===== config.mk =====
export PLATFORM = asap7
export DESIGN_NAME = str_wrt_buf
export DESIGN_NICKNAME = d
export VERILOG_FILES = /design/src/rtl/str_wrt_buf.sv
export SDC_FILE = /design/constraint.sdc
export NUM_CORES = 1
export LEC_CHECK = 0
export ABC_AREA = 1
export BUFFER_PORTS_ARGS = -buffer_cell BUFx2_ASAP7_75t_R
export CAP_MARGIN = 5
export CORE_AREA = 1 1 23.3 23.5
export CORNER = BC
export DETAILED_ROUTE_END_ITERATION = 7
export DIE_AREA = 0 0 24.3 24.5
export PLACE_DENSITY = 0.73
export SLEW_MARGIN = 40
export SYNTH_ARGS = -nofsm -noshare
export SYNTH_HDL_FRONTEND = slang
export SYNTH_SLANG_ARGS = --single-unit

===== constraint.sdc =====
# times in ps, capacitances in fF
create_clock -name clk -period 880 [get_ports clk]
set_input_delay 132 -clock clk [delete_from_list [all_inputs] [get_ports clk]]
set_output_delay 132 -clock clk [all_outputs]
set_load 3 [all_outputs]

===== src/rtl/str_wrt_buf.sv =====
// Post-commit store write buffer: FIFO drain to the cache with store-to-load forwarding.
// Optional store coalescing into the youngest entry is enabled by defining WB_COALESCE_EN.
module str_wrt_buf #(
  parameter int DEPTH = 4,
  parameter int AW    = 16,
  parameter int DW    = 16,
  parameter int IW    = 6
) (
  input  logic                     clk,
  input  logic                     rst,
  input  logic                     flsh,
  input  logic                     str_iss,
  input  logic [AW-1:0]            str_addr,
  input  logic [DW-1:0]            str_data,
  input  logic [IW-1:0]            str_indx,
  output logic                     wb_full,
  output logic                     wb_empty,
  output logic [$clog2(DEPTH):0]   wb_cnt,
  output logic                     mem_wrt,
  output logic [AW-1:0]            mem_addr,
  output logic [DW-1:0]            mem_data,
  output logic [IW-1:0]            mem_indx,
  input  logic                     mem_ack,
  input  logic                     ld_chk,
  input  logic [AW-1:0]            ld_addr,
  output logic                     fwd_hit,
  output logic [DW-1:0]            fwd_data
);

  localparam int PW = $clog2(DEPTH);
  localparam int CW = PW + 1;

  typedef enum logic {IDLE, REQ} st_t;

  st_t st_q, st_d;

  logic [AW-1:0] addr_q [DEPTH];
  logic [DW-1:0] data_q [DEPTH];
  logic [IW-1:0] indx_q [DEPTH];
  logic [DEPTH-1:0] vld_q;

  logic [PW-1:0] head_q, tail_q;
  logic [CW-1:0] cnt_q, cnt_d;

  logic full, pop, push, coal;
  logic any_hit;
  logic [DW-1:0] hit_data;
  logic [PW-1:0] idx;

  assign full = (cnt_q == CW'(DEPTH));
  assign pop  = (st_q == REQ) & mem_ack;

`ifdef WB_COALESCE_EN
  logic [PW-1:0] yng;
  assign yng  = tail_q - PW'(1);
  // The in-flight head must not change under the cache, so it never absorbs a store.
  assign coal = str_iss & (cnt_q != '0) & vld_q[yng]
              & (addr_q[yng] == str_addr)
              & !((yng == head_q) & (st_q == REQ));
`else
  assign coal = 1'b0;
`endif

  assign push = str_iss & !full & !coal;

  // Occupancy after this cycle's push and pop.
  always_comb begin
    cnt_d = cnt_q;
    unique case ({push, pop})
      2'b10:   cnt_d = cnt_q + CW'(1);
      2'b01:   cnt_d = cnt_q - CW'(1);
      default: cnt_d = cnt_q;
    endcase
  end

  // FSM state register.
  always_ff @(posedge clk) begin
    if (rst) st_q <= IDLE;
    else     st_q <= st_d;
  end

  // Request whenever anything remains after this cycle's updates.
  always_comb begin
    st_d = (cnt_d != '0) ? REQ : IDLE;
  end

  // Cache request outputs show the head entry only while requesting.
  always_comb begin
    mem_wrt  = (st_q == REQ);
    mem_addr = '0;
    mem_data = '0;
    mem_indx = '0;
    if (st_q == REQ) begin
      mem_addr = addr_q[head_q];
      mem_data = data_q[head_q];
      mem_indx = indx_q[head_q];
    end
  end

  // Entry storage, pointers and occupancy.
  always_ff @(posedge clk) begin
    if (rst) begin
      head_q <= '0;
      tail_q <= '0;
      cnt_q  <= '0;
      vld_q  <= '0;
    end else begin
      cnt_q <= cnt_d;
      if (pop) begin
        vld_q[head_q] <= 1'b0;
        head_q        <= head_q + PW'(1);
      end
      if (push) begin
        addr_q[tail_q] <= str_addr;
        data_q[tail_q] <= str_data;
        indx_q[tail_q] <= str_indx;
        vld_q[tail_q]  <= 1'b1;
        tail_q         <= tail_q + PW'(1);
      end
`ifdef WB_COALESCE_EN
      if (coal) begin
        data_q[yng] <= str_data;
        indx_q[yng] <= str_indx;
      end
`endif
    end
  end

  // Scan oldest to youngest so the last match found is the youngest store.
  always_comb begin
    any_hit  = 1'b0;
    hit_data = '0;
    idx      = '0;
    for (int k = 0; k < DEPTH; k++) begin
      idx = head_q + PW'(k);
      if (vld_q[idx] && (addr_q[idx] == ld_addr)) begin
        any_hit  = 1'b1;
        hit_data = data_q[idx];
      end
    end
  end

  assign fwd_hit  = ld_chk & !flsh & any_hit;
  assign fwd_data = fwd_hit ? hit_data : '0;

  assign wb_full  = full;
  assign wb_empty = (cnt_q == '0);
  assign wb_cnt   = cnt_q;

`ifdef ASSERT
  // A store offered to a full buffer that cannot coalesce is lost.
  always_ff @(posedge clk) begin
    if (!rst) begin
      assert (!(str_iss && full && !coal))
        else $error("str_wrt_buf: store dropped while full");
    end
  end
`endif

endmodule


==> results of run 1 <==
## sequential cells by signal, summed over array words and instances, names as in the netlist, named ones only
signal / flops
tail_q: 2
wb_cnt: 3
indx_q: 24
addr_q: 64
mem_wrt: 1
head_q: 2
data_q: 64
vld_q: 4
## cell type report
type                    count  area [sq um]
fillers                  2490           274
multi-input cells        1441           143
flip-flops and latches    166          48.4
repair buffers            142          12.0
inverters                 185          8.24
clock buffers              20          6.42
well taps                 166          4.84
clock inverters            12          2.61
## stage by stage
stage | cells | power (uW) | hold slack [ps] | worst slack (ps) | util (%)
after floorplan | 1927 | 1610 | 44.0 | 399 | -
after global placement | 2093 | 1730 | 44.9 | 163 | 42.9
after detailed placement | 2097 | 1750 | 44.7 | 209 | 43.2
after CTS | 2129 | 2120 | 45.4 | 139 | 45.0
after global routing | 2132 | 2190 | 46.1 | 106 | 45.1
final | 2132 | 2130 | 45.4 | 129 | 45.1
## layer usage
metal,part of all wire [%],vias to the layer above,track usage (%)
M1,-,6277,-
M2,36,8808,24.1
M3,50,964,22.5
M4,11,128,2.67
M5,2.7,0,2.37
M6,0,0,0
M7,0,-,0
## path summary, 6_finish.rpt
path,to,depth (start not counted),startpoint
worst max-delay path,fwd_data[5],17,head_q[0]
worst min-delay path,indx_q[2][0],2,indx_q[2][0]
worst max register to register,addr_q[3][11],9,wb_cnt[0]
worst min register to register,indx_q[2][0],2,indx_q[2][0]
## cells in the mapped netlist, types with 4 or more instances
| library cell | number | area [sq um] |
|---|---|---|
| XOR2x2 | 19 | 3.05 |
| AO21x1 | 268 | 23.4 |
| AOI21x1 | 119 | 13.9 |
| INVx2 | 4 | 0.233 |
| AOI211x1 | 5 | 0.875 |
| INVx1 | 179 | 7.83 |
| OR2x2 | 4 | 0.350 |
| DFFHQNx1 | 166 | 48.4 |
| BUFx4f | 7 | 0.816 |
| OA21x2 | 62 | 6.33 |
| NAND2x1 | 279 | 24.4 |
| BUFx6f | 11 | 1.60 |
| AND3x1 | 40 | 3.50 |
| BUFx2 | 98 | 7.14 |
| AND2x2 | 51 | 4.46 |
| AOI22x1 | 5 | 0.729 |
| AOI221x1 | 16 | 3.27 |
| OAI21x1 | 114 | 13.3 |
| AO22x1 | 16 | 2.10 |
| NAND2x2 | 9 | 1.31 |
| BUFx3 | 18 | 1.57 |
| NOR3x1 | 15 | 2.41 |
| NOR2x1 | 387 | 33.9 |
| NAND3x1 | 17 | 2.73 |
## worst min-delay path, stage by stage (launching register included)
cell	delay, ps
DFFHQNx1	38
NAND2x1	7
OA21x2	11
## kinds of logic (layout without fill, tap and decap cells)
group,count (synthesis),count (layout),synth area share [%]
flip-flops,166,166,23.0
AO/OA/AOI/OAI,612,612,30.8
AND/OR/NAND/NOR,808,808,35.2
XOR/XNOR,21,21,1.60
buffers and inverters,320,359,9.32
## where the power goes
| part | switching (uW) | internal [uW] |
|---|---|---|
| logic | 658 | 487 |
| registers | 125 | 486 |
| clock network | 149 | 224 |
| total | 931 | 1200 |
## cells in the final DEF, fill, tap and decap left out, types with 6 or more instances in the layout
| cell | n |
|---|---|
| INVx1 | 177 |
| AND2x2 | 51 |
| NOR3x1 | 15 |
| OA21x2 | 62 |
| AO22x1 | 16 |
| OAI21x1 | 114 |
| DFFHQNx1 | 164 |
| AO21x1 | 268 |
| NOR2x1 | 386 |
| NAND2x1 | 277 |
| BUFx2 | 120 |
| AND3x1 | 39 |
| BUFx3 | 13 |
| NAND3x1 | 17 |
| AOI221x1 | 16 |
| INVx2 | 6 |
| NAND2x2 | 11 |
| AOI21x1 | 119 |
| BUFx16f | 20 |
| XOR2x2 | 19 |
==> impl_summary.txt, run 1 <==
----------------------------------------------------
[Placement]
  Post-detail-place hpwl ... between 3000 and 4000 microns
  Number of I/O port buffers ... 120
  GP Congestion ... 0.592
  Post-place instance area ... between 200 and 250 sq um

[Clocking]
  CTS Buf Count ... 17
  Clock sink total ... 166
  Reg clk slew, reported paths ... between 10 and 15 ps
  Total number of H-tree levels ... 4
  TritonCTS clock tree ... built
  CTS Root Cell ... BUFx8
  Post-CTS Setup Inserts ... 0
  Clock latency on the worst-skew pair ... roughly 64 ps
  CTS Hold Bufs ... 0
  Post_cts resized ... 0
  CTS max path bufs ... 2

[Global routing]
  Global route overflow ... 0
  Global-route wire length before repair ... roughly 7900 microns
  Global Route Usage Sum ... 10.7%
  Number of global-route vias before repair ... between 10k and 15k
  Pin count of the biggest net entering global routing ... 99

[STA]
  Total Negative Setup Slacks ... 0 ps
  Transition time at the pin with the least slew margin ... 168 ps
  Final critical delay including setup and external delays ... 751 ps
  Setup repair after global routing missed its margin ... false
  Share of the cycle needed by the critical path after routing ... 85.4%
  Slew Viols, Final ... 0
  Number of failing hold endpoints at the final stage ... 0
  Relative slew slack ... between 40% and 50%
  Total setup violations reported at the end of the flow ... 0
  Final clock skew ... 8.27 ps
  Timing-limited maximum frequency ... roughly 1300 MHz

[Power]
  Maximum ir drop on the vdd rail ... 2.36 mV
  LEAKAGE ... roughly 0.14 uW
  Power density over the cells ... 9460 mW/mm^2

[Flow run]
  Max Cap Violations ... 0

[Cells and area]
  Antenna diodes ... 0
  Area delta synth->final ... 7.01%
  Total non-filler cell area in the finished layout ... between 200 and 250 sq um
  Number of nets in the layout ... 2013
  Fraction of final layout cells sized beyond drive strength 1 ... 17.3%

[Setup path]
  Kind of critical path ... reg -> out
  Buf+Inv Stages, Crit Path ... 6
  Kind of cell with the highest combined delay on the critical path ... simple AND/OR/NAND/NOR gates
  CP max stage cell ... DFFHQNx3
  Maximum net fanout on the critical path ... 58
  Critical path required time ... 748 ps
  Startpoint class of the critical path ... flip-flop
  Setup slack on the worst flop-to-flop path ... 514 ps
  Cell occurring most often along the worst timing path ... NOR2x1
  Stage delay of the slowest cell on the critical path ... 95 ps
  Endpoint arrival time on the critical path ... between 600 and 700 ps
  CP Capture Type ... primary output
  Chain of cells forming the critical path ... BUFx6f, BUFx16f, NOR2x1, INVx1, OAI22x1, OAI21x1, NAND2x1, NOR2x1, NAND3x1, NOR2x2, NOR2x1, AOI21x1, BUFx6f, BUFx6f, NAND2x1, NOR2x1, BUFx2

[Drt]
  Count of nets left with antenna violations after detail routing ... 0
  Routed M4 length ... 572 microns
  Drt wl/cell ... about 2.5 microns
  DRC marker count from the first detailed-route iteration ... 207
  Overall via count from detail_route ... 16.2k
  M2 Routed Length ... between 1500 and 2000 microns
  Routed M3 length ... roughly 2600 microns
  Length of the first detailed-routing pass in iterations ... 4
  Routed WL ... around 5300 microns
  DRC Markers ... 0
  Detailed-route vias per instance ... 7.59

[Floorplanning]
  Placeable Area ... between 400 and 500 sq um
  Die X-Extent ... roughly 24 microns
  Die Y ... 24.5 microns
  Top-Level Pins ... 121
  Die Outline Area ... 595 sq um
  # rows ... 83
  Initial core utilization ... 42.2%

[Logic synthesis]
  Sequential area share after synthesis ... 23.0%
  Combined area of all synthesized cells ... 210 sq um
  Flip-flop and latch count after synthesis ... approximately 170
  Synthesized area per cell ... 0.109 sq um
  Unique cell type count in the Yosys netlist ... 33
  Dominant synthesized flop cell ... DFFHQNx1
  Synth Net Count ... 1987
  Instance count of the mapped netlist ... a little under 2k
  Synth warnings ... 1
  Post-synthesis async set-or-reset flop share ... 0%

[Min path]
  Path class of the lowest-slack min-delay path ... reg -> reg

[Outcome]
  Outcome ... completed

----------------------------------------------------
No activity file was read; power rests on OpenSTA's default activity.
==> run 2: changes to the inputs <==
--- a/config.mk
+++ b/config.mk
@@ -8,11 +8,12 @@
 export ABC_AREA = 1
 export BUFFER_PORTS_ARGS = -buffer_cell BUFx2_ASAP7_75t_R
 export CAP_MARGIN = 5
-export CORE_AREA = 1 1 23.3 23.5
+export CORE_AREA = 1 1 22.5 22.7
 export CORNER = BC
 export DETAILED_ROUTE_END_ITERATION = 7
-export DIE_AREA = 0 0 24.3 24.5
-export PLACE_DENSITY = 0.73
+export DIE_AREA = 0 0 23.5 23.7
+export HOLD_SLACK_MARGIN = 10.0
+export PLACE_DENSITY = 0.76
 export SLEW_MARGIN = 40
 export SYNTH_ARGS = -nofsm -noshare
 export SYNTH_HDL_FRONTEND = slang
==> impl_summary.txt, run 2 (synthesis gave the netlist of run 1 again) <==
----------------------------------------------------
[STA]
  Slew Viols, Final ... 0
  Timing-limited maximum frequency ... 1250 MHz
  Worst hold margin ... about 46 ps
  Transition time at the pin with the least slew margin ... ~190 ps
  Number of failing hold endpoints at the final stage ... 0
  Total setup violations reported at the end of the flow ... 0
  Total Negative Setup Slacks ... 0 ps
  Setup repair after global routing missed its margin ... false
  Final critical delay including setup and external delays ... 803 ps
  Share of the cycle needed by the critical path after routing ... 91.2%
  Relative slew slack ... just under 40%
  Final clock skew ... roughly 7.4 ps

[Floorplanning]
  Initial core utilization ... 45.4%
  Die Outline Area ... approximately 560 sq um
  Placeable Area ... 463 sq um
  # rows ... 80
  Die Y ... roughly 24 microns
  Die X-Extent ... between 20 and 25 microns
  Top-Level Pins ... around 120

[Power]
  Maximum ir drop on the vdd rail ... 2.70 mV
  Power density over the cells ... 9520 mW/mm^2
  LEAKAGE ... about 0.14 uW

[Clocking]
  CTS Root Cell ... BUFx8
  Reg clk slew, reported paths ... 13 ps
  Clock sink total ... between 150 and 200
  CTS Buf Count ... 17
  CTS Hold Bufs ... 0
  Total number of H-tree levels ... 4
  Clock latency on the worst-skew pair ... 63 ps
  CTS max path bufs ... 2
  TritonCTS clock tree ... built
  Post-CTS Setup Inserts ... 0
  Post_cts resized ... 0

[Outcome]
  Outcome ... completed

[Drt]
  Routed WL ... 5250 microns
  Length of the first detailed-routing pass in iterations ... 4
  Drt wl/cell ... 2.46 microns
  Routed M4 length ... 585 microns
  Count of nets left with antenna violations after detail routing ... 0
  Overall via count from detail_route ... 16.5k
  DRC marker count from the first detailed-route iteration ... 256
  Routed M3 length ... 2590 microns
  Detailed-route vias per instance ... 7.73
  DRC Markers ... 0
  M2 Routed Length ... around 2000 microns

[Cells and area]
  Leading cell types in the layout, fill and taps excluded ... 387 x NOR2x1, 277 x NAND2x1, 268 x AO21x1
  Total non-filler cell area in the finished layout ... 228 sq um
  Area delta synth->final ... 8.39%
  Most frequent standard cell in the layout excluding fill and tap cells ... NOR2x1
  Fraction of the core area covered by cells at the end of the flow ... 49.2%
  Antenna diodes ... 0
  Non-filler cells, final ... 2136
  Fraction of final layout cells sized beyond drive strength 1 ... between 10% and 20%
  Number of nets in the layout ... 2023
  Fillers ... 2286
  Leading registers by flop count ... addr_q: 64 flops, data_q: 64 flops, indx_q: 24 flops

[Setup path]
  Startpoint class of the critical path ... flip-flop
  CP max stage cell ... INVx3
  Endpoint arrival time on the critical path ... 671 ps
  CP Capture Type ... primary output
  Maximum net fanout on the critical path ... just under 50
  Buf+Inv Stages, Crit Path ... 4
  Kind of critical path ... reg -> out
  Chain of cells forming the critical path ... INVx3, NOR2x2, NAND2x1, NAND2x1, NOR3x1, NOR2x1, NAND2x1, NOR2x1, NAND3x1, NOR2x2, NOR2x1, AOI21x1, BUFx6f, BUFx6f, NAND2x1, NOR2x1, BUFx2
  Critical path required time ... 748 ps
  Stage delay of the slowest cell on the critical path ... 96 ps
  Kind of cell with the highest combined delay on the critical path ... simple AND/OR/NAND/NOR gates

[Global routing]
  Global-route wire length before repair ... 7990 microns
  Global route overflow ... 0
  Number of global-route vias before repair ... 14.9k
  Global Route Usage Sum ... 11.3%
  Pin count of the biggest net entering global routing ... 104

[Flow run]
  Max Cap Violations ... 0

[Min path]
  Path class of the lowest-slack min-delay path ... reg -> reg

[Placement]
  Post-detail-place hpwl ... 3810 microns
  GP Congestion ... 0.606
  Post-place instance area ... between 200 and 250 sq um
  Number of I/O port buffers ... 120
  Number of instances in the placed design ... 2098

----------------------------------------------------
[run 2: area by class of cell]
cell class              count  area, sq um  share of cell area, %
clock inverters            10         2.71                   1.19
multi-input cells        1441          142                   62.5
flip-flops and latches    166         48.4                   21.3
well taps                 160         4.67                   2.05
repair buffers            152         14.5                   6.37
inverters                 185         8.22                   3.61
clock buffers              22         6.97                   3.06
[run 2: where the power goes]
part	leakage, uW	internal (uW)	switching [uW]
Clock	0.00815	243	150
Combinational	0.111	503	655
Sequential	0.0254	486	135
Total	0.144	1230	939
[run 2: worst paths after layout]
kind	startpoint	to	slack, ps	cells after the start
worst min register to register	indx_q[0][1]	indx_q[0][1]	46	2
worst min-delay path	indx_q[0][1]	indx_q[0][1]	46	2
worst max-delay path	head_q[0]	fwd_data[5]	77	17
worst max register to register	wb_cnt[0]	addr_q[3][2]	497	9
[run 2: through the flow]
step / setup slack [ps] / total power [uW]
6_report: 77.1 / 2170
5_1_grt: 75.2 / 2230
4_1_cts: 121 / 2160
3_5_place_dp: 190 / 1770
3_3_place_gp: 173 / 1740
2_1_floorplan: 399 / 1610
[run 2: worst register-to-register path: cells and delay by family (launching register included)]
kind / cells / stage delay (ps)
DFF: 1 / 55
AOI/OAI and AO/OA: 2 / 34
buffers and inverters: 3 / 119
and+or+nand+nor: 4 / 166
[run 2: metal layers]
metal | global-route usage, % | share of wire (%)
M3 | 23.3 | 49
M2 | 26.5 | 37
M4 | 2.40 | 11
M7 | 0 | 0
M6 | 0 | 0
M5 | 2.52 | 2.3
==> run 3: changes to the inputs <==
--- a/config.mk
+++ b/config.mk
@@ -6,14 +6,13 @@
 export NUM_CORES = 1
 export LEC_CHECK = 0
 export ABC_AREA = 1
-export BUFFER_PORTS_ARGS = -buffer_cell BUFx2_ASAP7_75t_R
-export CAP_MARGIN = 5
 export CORE_AREA = 1 1 22.5 22.7
 export CORNER = BC
 export DETAILED_ROUTE_END_ITERATION = 7
 export DIE_AREA = 0 0 23.5 23.7
+export DONT_BUFFER_PORTS = 1
 export HOLD_SLACK_MARGIN = 10.0
-export PLACE_DENSITY = 0.76
+export PLACE_DENSITY = 0.74
 export SLEW_MARGIN = 40
 export SYNTH_ARGS = -nofsm -noshare
 export SYNTH_HDL_FRONTEND = slang
==> constraint.sdc (replaced) <==
# times in ps, capacitances in fF
create_clock -name clk -period 1025 [get_ports clk]
set_input_delay 153.75 -clock clk [delete_from_list [all_inputs] [get_ports clk]]
set_output_delay 153.75 -clock clk [all_outputs]
set_load 3 [all_outputs]
==> impl_summary.txt, run 3 (synthesis gave the netlist of run 1 again) <==
----------------------------------------------------
[STA]
  Setup repair after global routing missed its margin ... false
  Relative slew slack ... ~42%
  Total setup violations reported at the end of the flow ... 0
  Transition time at the pin with the least slew margin ... 185 ps
  Total Negative Setup Slacks ... 0 ps
  Timing-limited maximum frequency ... about 1200 MHz
  Final critical delay including setup and external delays ... approximately 810 ps
  Share of the cycle needed by the critical path after routing ... between 70 and 80%
  Slew Viols, Final ... 0
  Min setup slack post-route ... 217 ps
  Number of failing hold endpoints at the final stage ... 0
  Final clock skew ... about 9.5 ps

[Setup path]
  Kind of critical path ... reg -> out
  Startpoint class of the critical path ... flip-flop
  Count of cells along the worst register-to-register path ... 4
  Setup slack on the worst flop-to-flop path ... around 650 ps
  Source of the worst register-to-register timing path ... head_q[0]
  Reg2Reg Capture Point ... vld_q[2]
  Endpoint arrival time on the critical path ... 654 ps
  Maximum net fanout on the critical path ... 45
  CP Capture Type ... primary output
  Critical path required time ... about 870 ps

[Min path]
  Worst hold path stage count ... 2
  Path class of the lowest-slack min-delay path ... reg -> reg
  WHS Endpoint ... indx_q[2][1]
  Startpoint of the most critical hold path ... indx_q[2][1]

[Placement]
  Number of I/O port buffers ... 0
  Worst setup slack before clock tree synthesis ... 326 ps
  Post-detail-place hpwl ... about 3600 microns
  GP Congestion ... 0.604

[Drt]
  Detailed-route vias per instance ... 7.84
  DRC marker count from the first detailed-route iteration ... 250
  Routed WL ... 5130 microns
  Length of the first detailed-routing pass in iterations ... 5
  Count of nets left with antenna violations after detail routing ... 0
  DRC Markers ... 0
  Drt wl/cell ... 2.55 microns
  Overall via count from detail_route ... 15.8k

[Global routing]
  Number of global-route vias before repair ... 14.2k
  Global route overflow ... 0
  Global Route Usage Sum ... between 10% and 20%
  Pin count of the biggest net entering global routing ... 99
  Global-route wire length before repair ... 7770 microns

[Outcome]
  Outcome ... completed

[Cells and area]
  Fillers ... 2298
  Area delta synth->final ... 2.75%
  Area taken by flip-flops and latches ... 48.4 sq um
  Antenna diodes ... 0
  Leading registers by flop count ... addr_q: 64 flops, data_q: 64 flops, indx_q: 24 flops
  Fraction of final layout cells sized beyond drive strength 1 ... 12.1%
  Total area of multi-input combinational cells ... 143 sq um
  Leading cell types in the layout, fill and taps excluded ... 386 x NOR2x1, 277 x NAND2x1, 268 x AO21x1
  Number of nets in the layout ... 1898
  Most frequent standard cell in the layout excluding fill and tap cells ... NOR2x1

[Clocking]
  Post_cts resized ... 0
  TritonCTS clock tree ... built
  Post-CTS Setup Inserts ... 0
  Clock latency on the worst-skew pair ... 65 ps
  Total number of H-tree levels ... 4
  CTS Root Cell ... BUFx8
  Clock sink total ... 166
  CTS max path bufs ... 2
  CTS Hold Bufs ... 0
  CTS Buf Count ... 17
  Reg clk slew, reported paths ... 11 ps

[Floorplanning]
  Placeable Area ... roughly 460 sq um
  Die Y ... 23.7 microns
  Die X-Extent ... 23.5 microns
  Die Outline Area ... 557 sq um
  Initial core utilization ... 45.4%
  # rows ... 80
  Top-Level Pins ... 121

[Power]
  Total Power Consumption ... 1780 uW
  Maximum ir drop on the vdd rail ... 2.77 mV
  Power density over the cells ... 8260 mW/mm^2
  LEAKAGE ... ~0.14 uW

[Flow run]
  Max Cap Violations ... 0

----------------------------------------------------
[run 3: cell count changes in the layout (fill, tap and decap cells not counted), moves of 2 or more]
cell	before	now
CKINVDCx5p33	3	1
INVx3	2	5
INVx5	0	2
BUFx2	120	0
CKINVDCx6p67	3	1
BUFx12f	4	0
[run 3: layer usage]
metal	wire, microns	GRT usage [%]
M7	0	0
M6	0	0
M5	148	2.57
M4	618	4.23
M3	2510	22.4
M2	1860	25.0
[run 3: cell type report]
type | instances | share of cell area [%]
clock buffers | 21 | 3.02
clock inverters | 10 | 0.648
inverters | 185 | 3.80
multi-input cells | 1441 | 65.9
flip-flops and latches | 166 | 22.4
well taps | 160 | 2.16
repair buffers | 27 | 2.01
[run 3: worst max-delay path, stage by stage, from the launching register on]
cell,delay [ps]
DFFHQNx3,87
INVx3,95
NOR2x2,75
NAND2x1,24
NAND2x1,15
NOR3x1,14
NOR2x1,11
NAND2x1,10
NOR2x1,10
NAND3x1,15
NOR2x2,36
NOR2x1,20
AOI21x1,31
BUFx6f,27
BUFx6f,20
NAND2x2,9
NOR2x1,15
[run 3: stage by stage]
stage / utilization, % / hold WS [ps] / area (sq um) / cells
3_3_place_gp: 44.3 / 44.9 / 205 / 1965
2_1_floorplan: - / 44.0 / 210 / 1927
4_1_cts: 46.2 / 45.3 / 214 / 2002
3_5_place_dp: 44.5 / 44.6 / 206 / 1971
6_report: 46.7 / 45.4 / 216 / 2010
5_1_grt: 46.7 / 46.4 / 216 / 2010
[run 3: power breakdown]
| group | switching [uW] | internal [uW] |
|---|---|---|
| clock network | 121 | 192 |
| registers | 107 | 418 |
| logic | 549 | 398 |
[run 3: how the worst max path moves through the flow]
stage | start | to | slack [ps] | depth (start not counted)
finish | head_q[0] | fwd_data[14] | 217 | 16
global route | head_q[0] | fwd_data[7] | 213 | 16
CTS | head_q[0] | fwd_data[14] | 257 | 16
detailed placement | head_q[0] | fwd_data[14] | 326 | 16
global placement | head_q[1] | fwd_data[5] | 296 | 11
floorplan | ld_addr[1] | fwd_data[10] | 501 | 13
